<file path="config.mk">
export PLATFORM = ihp-sg13g2
export DESIGN_NAME = ucsbece154b_bp_perfmon_flat
export DESIGN_NICKNAME = d
export VERILOG_FILES = /design/src/rtl/ucsbece154b_bp_perfmon_pkg.sv /design/src/rtl/ucsbece154b_bp_perfmon_if.sv /design/src/rtl/ucsbece154b_bp_perfmon_sat_counter.sv /design/src/rtl/ucsbece154b_bp_perfmon.sv /design/src/flat_wrapper.sv
export SDC_FILE = /design/constraint.sdc
export NUM_CORES = 1
export LEC_CHECK = 0
export BUFFER_PORTS_ARGS = -buffer_cell sg13g2_buf_2
export CELL_PAD_IN_SITES_DETAIL_PLACEMENT = 0
export CELL_PAD_IN_SITES_GLOBAL_PLACEMENT = 1
export CORE_ASPECT_RATIO = 1.1
export CORE_MARGIN = 20
export CORE_UTILIZATION = 25
export CTS_CLUSTER_DIAMETER = 60
export DETAILED_ROUTE_END_ITERATION = 8
export GPL_ROUTABILITY_DRIVEN = 1
export GPL_TIMING_DRIVEN = 0
export PLACE_DENSITY = 0.58
export SYNTH_ARGS = -nofsm -noshare
export SYNTH_HDL_FRONTEND = slang
export SYNTH_SLANG_ARGS = --single-unit
</file>
<file path="constraint.sdc">
create_clock -name clk -period 1.85 [get_ports clk]
set_input_delay 0.37 -clock clk [delete_from_list [all_inputs] [get_ports clk]]
set_output_delay 0.37 -clock clk [all_outputs]
set_load 0.02 [all_outputs]
</file>
<file path="src/rtl/ucsbece154b_bp_perfmon_pkg.sv">
// Shared definitions for the branch-predictor performance monitor:
// counter map, read-port FSM states and the mispredict rule.
package ucsbece154b_perf_pkg;

  localparam int unsigned CNT_CYCLES    = 0;
  localparam int unsigned CNT_RETIRED   = 1;
  localparam int unsigned CNT_BRANCH    = 2;
  localparam int unsigned CNT_BR_MISP   = 3;
  localparam int unsigned CNT_JUMP      = 4;
  localparam int unsigned CNT_JMP_MISP  = 5;
  localparam int unsigned CNT_BTB_HIT   = 6;
  localparam int unsigned CNT_BTB_MISS  = 7;
  localparam int unsigned NUM_CNT       = 8;

  typedef enum logic [1:0] {IDLE, READ, ACK} perf_state_e;

  // Jumps are always taken, so only a missing prediction or a wrong target counts.
  function automatic logic is_mispredict(input logic        pred_taken,
                                         input logic        actual_taken,
                                         input logic [31:0] pred_target,
                                         input logic [31:0] actual_target,
                                         input logic        is_jump);
    if (is_jump)
      return !pred_taken || (pred_target != actual_target);
    return (pred_taken != actual_taken) ||
           (pred_taken && actual_taken && (pred_target != actual_target));
  endfunction

endpackage

</file>
<file path="src/rtl/ucsbece154b_bp_perfmon_if.sv">
// Host-side read/clear port of the performance monitor (four-phase handshake).
interface ucsbece154b_bp_perfmon_if #(
  parameter int unsigned CNT_W  = 32,
  parameter int unsigned ADDR_W = 3
);
  logic              rd_req_i;
  logic [ADDR_W-1:0] rd_addr_i;
  logic              rd_ack_o;
  logic [CNT_W-1:0]  rd_data_o;
  logic              clr_req_i;
  logic              busy_o;

  modport master (
    output rd_req_i, rd_addr_i, clr_req_i,
    input  rd_ack_o, rd_data_o, busy_o
  );

  modport slave (
    input  rd_req_i, rd_addr_i, clr_req_i,
    output rd_ack_o, rd_data_o, busy_o
  );
endinterface

</file>
<file path="src/rtl/ucsbece154b_bp_perfmon_sat_counter.sv">
// Saturating event counter with synchronous clear and async active-low reset.
module ucsbece154b_sat_counter #(
  parameter int unsigned W = 32
) (
  input  logic         clk,
  input  logic         reset,
  input  logic         clr_i,
  input  logic         inc_i,
  output logic [W-1:0] q_o
);

  always_ff @(posedge clk or negedge reset) begin
    if (!reset)
      q_o <= '0;
    else if (clr_i)
      q_o <= '0;
    else if (inc_i && (q_o != '1))
      q_o <= q_o + W'(1);
  end

endmodule

</file>
<file path="src/rtl/ucsbece154b_bp_perfmon.sv">
// Branch-predictor performance monitor: per-cycle event decode, 8 saturating
// counters, a coherent snapshot taken on reads of counter 0, and the read FSM.
module ucsbece154b_bp_perfmon
  import ucsbece154b_perf_pkg::*;
#(
  parameter int unsigned CNT_W  = 32,
  parameter int unsigned ADDR_W = 3
) (
  input  logic        clk,
  input  logic        reset,
  input  logic        enable_i,
  input  logic        retire_i,
  input  logic        valid_e_i,
  input  logic        branch_e_i,
  input  logic        jump_e_i,
  input  logic        pred_taken_e_i,
  input  logic        actual_taken_e_i,
  input  logic [31:0] pred_target_e_i,
  input  logic [31:0] actual_target_e_i,
  input  logic        btb_hit_e_i,
  ucsbece154b_bp_perfmon_if.slave rd_if
);

  perf_state_e          state;
  logic [NUM_CNT-1:0]   inc;
  logic                 clr_go;
  logic                 ev_br;
  logic                 ev_jmp;
  logic [CNT_W-1:0]     live [NUM_CNT];
  logic [CNT_W-1:0]     snap [NUM_CNT];

  // A branch that is also flagged as a jump is accounted as a jump only.
  always_comb begin
    ev_jmp = valid_e_i && jump_e_i;
    ev_br  = valid_e_i && branch_e_i && !jump_e_i;
    inc    = '0;
    inc[CNT_CYCLES]   = enable_i;
    inc[CNT_RETIRED]  = enable_i && retire_i;
    inc[CNT_BRANCH]   = enable_i && ev_br;
    inc[CNT_BR_MISP]  = enable_i && ev_br &&
                        is_mispredict(pred_taken_e_i, actual_taken_e_i,
                                      pred_target_e_i, actual_target_e_i, 1'b0);
    inc[CNT_JUMP]     = enable_i && ev_jmp;
    inc[CNT_JMP_MISP] = enable_i && ev_jmp &&
                        is_mispredict(pred_taken_e_i, actual_taken_e_i,
                                      pred_target_e_i, actual_target_e_i, 1'b1);
    inc[CNT_BTB_HIT]  = enable_i && (ev_br || ev_jmp) && btb_hit_e_i;
    inc[CNT_BTB_MISS] = enable_i && (ev_br || ev_jmp) && !btb_hit_e_i;
  end

  assign clr_go = rd_if.clr_req_i && (state == IDLE);

  for (genvar i = 0; i < NUM_CNT; i++) begin : g_cnt
    ucsbece154b_sat_counter #(.W(CNT_W)) u_cnt (
      .clk   (clk),
      .reset (reset),
      .clr_i (clr_go),
      .inc_i (inc[i]),
      .q_o   (live[i])
    );
  end

  // A simultaneous clear and read request in IDLE takes the clear first.
  always_ff @(posedge clk or negedge reset) begin
    if (!reset) begin
      state           <= IDLE;
      rd_if.rd_ack_o  <= 1'b0;
      rd_if.busy_o    <= 1'b0;
      rd_if.rd_data_o <= '0;
      for (int unsigned i = 0; i < NUM_CNT; i++)
        snap[i] <= '0;
    end else begin
      case (state)
        IDLE: begin
          if (rd_if.rd_req_i && !rd_if.clr_req_i) begin
            state        <= READ;
            rd_if.busy_o <= 1'b1;
          end
        end
        READ: begin
          if (rd_if.rd_addr_i == '0) begin
            for (int unsigned i = 0; i < NUM_CNT; i++)
              snap[i] <= live[i];
            rd_if.rd_data_o <= live[CNT_CYCLES];
          end else begin
            rd_if.rd_data_o <= snap[rd_if.rd_addr_i];
          end
          state          <= ACK;
          rd_if.rd_ack_o <= 1'b1;
        end
        ACK: begin
          if (!rd_if.rd_req_i) begin
            state          <= IDLE;
            rd_if.rd_ack_o <= 1'b0;
            rd_if.busy_o   <= 1'b0;
          end
        end
        default: begin
          state          <= IDLE;
          rd_if.rd_ack_o <= 1'b0;
          rd_if.busy_o   <= 1'b0;
        end
      endcase
    end
  end

endmodule

</file>
<file path="src/flat_wrapper.sv">
// flat-port wrapper written by rule: the top's interface ports become plain ports
module ucsbece154b_bp_perfmon_flat import ucsbece154b_perf_pkg::*;
#(
  parameter int unsigned CNT_W  = 32,
  parameter int unsigned ADDR_W = 3
)
  (clk, reset, enable_i, retire_i, valid_e_i, branch_e_i, jump_e_i, pred_taken_e_i, actual_taken_e_i, pred_target_e_i, actual_target_e_i, btb_hit_e_i, rd_if_rd_req_i, rd_if_rd_addr_i, rd_if_clr_req_i, rd_if_rd_ack_o, rd_if_rd_data_o, rd_if_busy_o);
  ucsbece154b_bp_perfmon_if #(.CNT_W(CNT_W), .ADDR_W(ADDR_W)) rd_if_i ();
  input  logic clk;
  input  logic reset;
  input  logic enable_i;
  input  logic retire_i;
  input  logic valid_e_i;
  input  logic branch_e_i;
  input  logic jump_e_i;
  input  logic pred_taken_e_i;
  input  logic actual_taken_e_i;
  input  logic [31:0] pred_target_e_i;
  input  logic [31:0] actual_target_e_i;
  input  logic btb_hit_e_i;
  input wire logic [$bits(rd_if_i.rd_req_i)-1:0] rd_if_rd_req_i;
  input wire logic [$bits(rd_if_i.rd_addr_i)-1:0] rd_if_rd_addr_i;
  input wire logic [$bits(rd_if_i.clr_req_i)-1:0] rd_if_clr_req_i;
  output wire logic [$bits(rd_if_i.rd_ack_o)-1:0] rd_if_rd_ack_o;
  output wire logic [$bits(rd_if_i.rd_data_o)-1:0] rd_if_rd_data_o;
  output wire logic [$bits(rd_if_i.busy_o)-1:0] rd_if_busy_o;
  assign rd_if_i.rd_req_i = rd_if_rd_req_i;
  assign rd_if_i.rd_addr_i = rd_if_rd_addr_i;
  assign rd_if_i.clr_req_i = rd_if_clr_req_i;
  assign rd_if_rd_ack_o = rd_if_i.rd_ack_o;
  assign rd_if_rd_data_o = rd_if_i.rd_data_o;
  assign rd_if_busy_o = rd_if_i.busy_o;
  ucsbece154b_bp_perfmon #(.CNT_W(CNT_W), .ADDR_W(ADDR_W)) u_core (.clk(clk), .reset(reset), .enable_i(enable_i), .retire_i(retire_i), .valid_e_i(valid_e_i), .branch_e_i(branch_e_i), .jump_e_i(jump_e_i), .pred_taken_e_i(pred_taken_e_i), .actual_taken_e_i(actual_taken_e_i), .pred_target_e_i(pred_target_e_i), .actual_target_e_i(actual_target_e_i), .btb_hit_e_i(btb_hit_e_i), .rd_if(rd_if_i));
endmodule
</file>
==> results of run 1 <==
[registers in the layout, summed over array words and instances (netlist names)]
register	cells
u_core.state	2
u_core.g_cnt.u_cnt.q_o	256
u_core.rd_if.busy_o	1
u_core.snap	224
u_core.rd_if.rd_data_o	32
u_core.rd_if.rd_ack_o	1
[layout by cell type, fill, tap and decap left out, types with 12 or more instances in the layout]
cell type	count
a21oi_1	108
and2_1	80
and3_1	20
and4_1	39
buf_1	358
buf_16	116
buf_2	266
buf_4	57
buf_8	33
dfrbpq_1	514
inv_1	88
inv_2	16
mux2_1	227
mux4_1	64
nand2_1	130
nand3_1	90
nand3b_1	14
nand4_1	78
nor2_1	312
nor2b_1	41
nor3_1	100
nor3_2	12
nor4_1	51
nor4_2	17
o21ai_1	82
or3_1	15
xnor2_1	141
xor2_1	37
[area by class of cell]
cell class	count	area, sq um	share of cell area
plain buffers	347	3300	0.0564
clock buffers	127	5520	0.0944
clock inverters	43	321	0.00549
inverters	72	394	0.00673
multi-input cells	1701	20600	0.352
flip-flops and latches	516	25300	0.432
repair buffers	356	3060	0.0523
[final timing paths]
path                                              start                             to  slack (ps)  cells past startpoint
max                                  rd_if_rd_addr_i[0]      u_core.rd_if.rd_data_o[0]          20                      8
max in group asynchronous                         reset               u_core.snap[108]         340                      6
min reg2reg                            u_core.snap[169]               u_core.snap[169]         290                      2
min                                      rd_if_rd_req_i          u_core.rd_if.rd_ack_o         210                      3
max reg2reg                u_core.g_cnt[0].u_cnt.q_o[8]  u_core.g_cnt[0].u_cnt.q_o[30]          40                      8
min in group asynchronous                         reset                u_core.snap[12]         620                      3
[power by group through the flow]
stage          Combinational (mW)  Sequential, mW  Clock, mW
2_1_floorplan               0.751            15.9          0
6_report                     1.87            15.7       14.0
3_5_place_dp                 1.87            15.9          0
4_1_cts                      1.90            15.8       14.0
5_1_grt                      2.05            15.8       14.5
3_3_place_gp                 1.69            16.2          0
[worst min-delay path, stage by stage]
cell      delay, ps
buf_2            60
nand2b_1         40
a21oi_1          50
[per-layer routing]
metal / up-vias / GRT usage
Metal3: 403 / 0.114
Metal5: - / 0
Metal2: 9971 / 0.180
Metal4: 0 / 0.00191
Metal1: 10483 / -
[logic make-up (layout without fill, tap and decap cells)]
group	count (synthesis)	in the layout	share of synthesized area
AOI/OAI and AO/OA	195	195	0.0363
xor gates and xnor gates	178	178	0.0522
buffers and inverters	429	945	0.0748
DFF	516	516	0.511
muxes	292	292	0.133
and+or+nand+nor	1036	1036	0.193
[metrics by stage]
stage                     hold slack, ps  worst slack [ps]  total power [mW]   util  instances
after floorplan                      262               266              16.7      -       2646
after global placement               273             -5750              17.9  0.258       2754
after detailed placement             278              -927              17.7  0.266       2972
after CTS                            127              2.57              31.7  0.298       3152
after global routing                 135             -2.14              32.3  0.299       3162
final                                211              17.2              31.6  0.299       3162
[repair_timing]
action                     4_1_cts  5_1_grt
gates resized for setup         65       61
setup buffers                   11       19
hold endpoints to repair         0        0
setup endpoints to repair      342      204
pin swaps                        8       17
==> run_results.csv, run 1 <==
group,metric,value,unit
placed_design,port_buffers,108,
pwr,p_per_area,540,nW/um^2
worst_hold_path,hold_path_class,"in2reg",
floorplan,num_rows,122,
logic_synthesis,synth_top_area_cell,"dfrbpq_1",
drt,vias,20857,
clock_network,clk_transition_reported_paths,20,ps
logic_synthesis,yosysWarnings,1,
run,cap_violations,0,
sta,drv_fanout,1,
drt,drt_iter0_markers,1170,
drt,post_drt_wl_per_cell,42.2,um
worst_setup_path,cp_max_fo,8,
grt,antenna_found_initial,0,
placed_design,hpwl,106000,um
final_layout,syn2layout_area_growth,18.2,%
clock_network,clock_latency,350,ps
logic_synthesis,synth_cells,2646,
logic_synthesis,syn_area,49500,sq um
drt,dr.pass1.iters,5,
sta,worst_slew_pin_slew,465,ps
grt,track_usage,0.0726,
logic_synthesis,yosys.area.top_type_share,0.511,
pwr,power_frac_comb,0.059,
clock_network,cts_tree,"done",
drt,dr_wl_metal3,58000,um
placed_design,place.gp.congestion,0.460,
clock_network,cts_buffers,104,
floorplan,die_h,506,um
logic_synthesis,ys_top_cells_by_area,"dfrbpq_1 (51%), mux2_1 (8.3%), mux4_1 (4.9%)",
floorplan,start_util,0.253,
drt,wl_metal4,3920,um
sta,layout_worst_path_cycle_share,0.991,
logic_synthesis,synth.most_common_cell,"dfrbpq_1",
clock_network,htreeDepth,4,
grt,grt_pass1_vias,21468,
pwr,p_switching,5.66,mW
final_layout,n_antenna_cell,0,
drt,postRouteWirelength,133000,um
worst_setup_path,required,2070,ps
worst_setup_path,end_kind,"flop",
floorplan,n_tap_cell,0,
floorplan,fp.dieW,464,um
sta,slew_violations,0,
logic_synthesis,synth-seq-cells,516,
grt,grt_pass1_wl,187000,um
worst_setup_path,path_class,"in2reg",
worst_setup_path,worst_setup_path_start_kind,"input port",
logic_synthesis,synth.avg_cell_area,18.7,sq um
drt,drt-vias-per-instance,6.60,
final_layout,drive_gt1_frac,0.173,
clock_network,ctsLongestPathBuffers,3,
grt,grt_overflow,0,
pwr,p_int,25.9,mW
floorplan,die_area,235000,sq um
drt,top_layer,"Metal4",
status,failed_checks,"max-fanout violations",
worst_setup_path,cp_slowest_cell,"buf_1",
worst_setup_path,cp_data_arrival_time,2050,ps
logic_synthesis,yosysSeqAreaShare,0.511,
sta,hold_viol_final,0,
final_layout,final_area,58500,sq um
worst_setup_path,path_cells,"buf_2 > buf_1 > buf_4 > buf_1 > buf_2 > mux4_1 > a21oi_1 > a21oi_1",
pwr,ir_drop,7180,uV
sta,max_freq,0.546,GHz
sta,finalSetupTns,0,ps
pwr,seqPwrFrac,0.499,
pwr,leakage,8910,nW
grt,grt_start_max_net_pins,17,
drt,ant_nets,0,
drt,wl_metal2,71300,um
status,status,"finished with violations",
final_layout,fin_nets,3177,
clock_network,root_buffer,"buf_16",
drt,drc,0,
floorplan,io_pins,113,
worst_setup_path,crit_family,"buffers and inverters",
placed_design,placed_cell_area,52000,sq um
floorplan,core_area,195000,sq um
logic_synthesis,synth_cell_type_count,39,
worst_setup_path,worst-path-buf-inv,5,
sta,relSlewSlack,0.814,
worst_setup_path,max_stage_delay,280,ps
sta,skew,8.68,ps
logic_synthesis,yosys_most_used_dff,"dfrbpq_1",
clock_network,cts_hold_buf,0,
logic_synthesis,yosys-top-cells-count,"dfrbpq_1 (516), nor2_1 (312), mux2_1 (227)",
clock_network,numClockSinks,516,
pwr,switching_share,0.179,
final_layout,nFillCells,12798,
sta,setup_viol,0,
logic_synthesis,syn_nets,2725,
sta,post-route-min-period,1830,ps
pwr,clkPwrFrac,0.442,
No activity file was read; power rests on OpenSTA's default activity.
==> inputs of run 2 (changes only) <==
Settings changed: ABC_AREA set to 1, PLACE_DENSITY 0.58 to 0.59.
==> run 2 against run 1 <==
The flow finishes with violations (max-fanout violations, negative setup slack). Global-route usage up 1.5 points. Non-clock buffer count up 420. Design area up 13%. Critical endpoint is now u_core.g_cnt[3].u_cnt.q_o[6].
==> run_results.csv, run 2 <==
group,metric,value,unit
floorplan,n_tap_cell,0,
pwr,p_per_area,525,nW/um^2
drt,vias,27498,
drt,drt-vias-per-instance,6.19,
logic_synthesis,ys_top_cells_by_area,"dfrbpq_1 (50%), nand2_1 (9.4%), nand3_1 (4.8%)",
logic_synthesis,yosys-top-cells-count,"nand2_1 (653), dfrbpq_1 (516), inv_1 (392)",
placed_design,placed_cell_area,54200,sq um
clock_network,htreeDepth,4,
logic_synthesis,yosys_most_used_dff,"dfrbpq_1",
clock_network,cts_hold_buf,0,
worst_setup_path,path_class,"reg2reg",
sta,setup_viol,301,
pwr,leakage,8690,nW
clock_network,numClockSinks,516,
clock_network,clock_latency,360,ps
floorplan,start_util,0.253,
placed_design,port_buffers,108,
worst_setup_path,end_kind,"flop",
placed_design,placedCellCount,3806,
sta,max_freq,0.306,GHz
drt,drc,0,
logic_synthesis,syn_nets,3500,
sta,hold_viol_final,0,
drt,post_drt_wl_per_cell,37.7,um
final_layout,fin_nets,4461,
logic_synthesis,syn_area,50200,sq um
logic_synthesis,synth_cell_type_count,30,
logic_synthesis,synth_cells,3421,
final_layout,syn2layout_area_growth,31.1,%
sta,layout_worst_path_cycle_share,1.77,
final_layout,final_area,65900,sq um
final_layout,mostFrequentLayoutCell,"buf_1",
final_layout,largest_reg_flops,256,
sta,worst_slew_pin_slew,646,ps
worst_setup_path,rr_startpoint,"u_core.g_cnt[3].u_cnt.q_o[0]",
placed_design,post-place-ws,-1960,ps
clock_network,cts_tree,"done",
grt,top_usage_layer,"Metal2",
drt,postRouteWirelength,167000,um
worst_setup_path,critPathMostFrequentCell,"buf_1",
final_layout,n_antenna_cell,0,
logic_synthesis,yosysSeqAreaShare,0.503,
logic_synthesis,synth_top_area_cell,"dfrbpq_1",
drt,ant_nets,0,
grt,grt_start_max_net_pins,17,
sta,final.setup.worst_slack,-1420,ps
worst_hold_path,hold_path_class,"in2reg",
grt,use_metal2,0.201,
final_layout,regMostFlops,"u_core.g_cnt.u_cnt.q_o",
worst_setup_path,cp_slowest_cell,"dfrbpq_2",
floorplan,num_rows,123,
pwr,p_total,34.6,mW
grt,grt_overflow,0,
grt,grt_pass1_vias,26610,
floorplan,die_h,510,um
final_layout,top_regs,"u_core.g_cnt.u_cnt.q_o x256, u_core.snap x224, u_core.rd_if.rd_data_o x32",
final_layout,nFillCells,13044,
worst_setup_path,startpoint,"u_core.g_cnt[3].u_cnt.q_o[0]",
final_layout,final_cell_mix,"buf_1 (846), dfrbpq_1 (505), nand2_1 (473), inv_1 (397), nor2_1 (275)",
final_layout,drive_gt1_frac,0.167,
grt,antenna_found_initial,0,
sta,slew_violations,0,
sta,drv_fanout,1,
sta,relSlewSlack,0.742,
worst_setup_path,worst_setup_path_start_kind,"flop",
clock_network,ctsLongestPathBuffers,3,
floorplan,io_pins,113,
placed_design,place.gp.congestion,0.551,
worst_setup_path,cp_data_arrival_time,3510,ps
final_layout,finalNonFillerCells,4442,
worst_hold_path,hp-start,"rd_if_rd_req_i",
pwr,ir_drop,11600,uV
logic_synthesis,yosys.area.top_type_share,0.503,
floorplan,core_area,199000,sq um
run,cap_violations,0,
floorplan,die_area,238000,sq um
logic_synthesis,synth.most_common_cell,"nand2_1",
grt,grt_pass1_wl,229000,um
clock_network,root_buffer,"buf_16",
clock_network,clk_transition_reported_paths,30,ps
placed_design,hpwl,131000,um
grt,grt_use_metal3,0.146,
logic_synthesis,synth-seq-cells,516,
sta,skew,25.8,ps
sta,rsz0062_at_grt,"yes",
clock_network,cts_buffers,101,
status,status,"finished with violations",
logic_synthesis,synth.avg_cell_area,14.7,sq um
status,failed_checks,"max-fanout violations, negative setup slack",
worst_setup_path,cp_max_fo,4,
drt,drt_iter0_markers,1883,
drt,dr.pass1.iters,5,
logic_synthesis,yosysWarnings,1,
sta,post-route-min-period,3270,ps
grt,track_usage,0.0878,
grt,grt.metal4_usage,0.0101,
worst_setup_path,required,2090,ps
floorplan,fp.dieW,467,um
worst_setup_path,max_stage_delay,210,ps
-- run 2: kinds of logic (layout without fill, tap and decap cells) --
group                  count (synthesis)  in the layout  share of synthesized area
XOR/XNOR                              61             61                     0.0176
multiplexers                          32             32                     0.0116
flip-flops                           516            516                      0.503
AO/OA/AOI/OAI                        503            503                      0.100
buffers and inverters                662           1683                     0.0934
AND/OR/NAND/NOR                     1647           1647                      0.274
-- run 2: path summary, 6_finish.rpt --
kind / end / slack (ps) / depth (start not counted)
worst max-delay path: u_core.g_cnt[3].u_cnt.q_o[6] / -1420 / 41
worst min-delay path: u_core.state[0] / 210 / 3
worst max register to register: u_core.g_cnt[3].u_cnt.q_o[6] / -1420 / 41
worst min register to register: u_core.g_cnt[7].u_cnt.q_o[18] / 280 / 2
max in group asynchronous: u_core.g_cnt[0].u_cnt.q_o[22] / 160 / 6
min in group asynchronous: u_core.rd_if.busy_o / 560 / 2
-- run 2: cell type report --
class	instances	area, sq um	share of cell area
multi-input combinational	2243	21100	0.320
clock buffer	126	5520	0.0838
clock inverter	37	274	0.00416
inverter	397	2240	0.0339
timing repair buffer	867	8250	0.125
sequential	516	25300	0.384
buffer	256	3210	0.0487
-- run 2: critical path: cells and delay by family (launching register included) --
kind | cells | cell delay [ps]
buf+inv | 33 | 2310
simple gates | 8 | 640
flops | 1 | 210
-- run 2: stage by stage --
step	util	TNS, ps	hold slack (ps)
finish	0.332	-292260	215
global route	0.332	-375750	122
CTS	0.316	-468840	157
detailed placement	0.273	-569120	279
global placement	0.263	-3247500	277
floorplan	-	-183670	265
-- run 2: where the power goes --
| group | switching, mW | internal (mW) | total [mW] |
|---|---|---|---|
| combinational | 2.29 | 1.24 | 3.53 |
| clock | 4.36 | 9.62 | 14.0 |
| sequential | 0.596 | 16.5 | 17.1 |
-- run 2: timing repair --
action | CTS | global route
resized for setup | 130 | 264
setup endpoints to repair | 479 | 505
setup buffers | 271 | 312
pin swaps | 65 | 142
-- run 2: layer usage --
metal,routed length [um],part of all wire
Metal2,80200,0.48
Metal3,75600,0.45
Metal4,11200,0.067
Metal5,249,0.0015
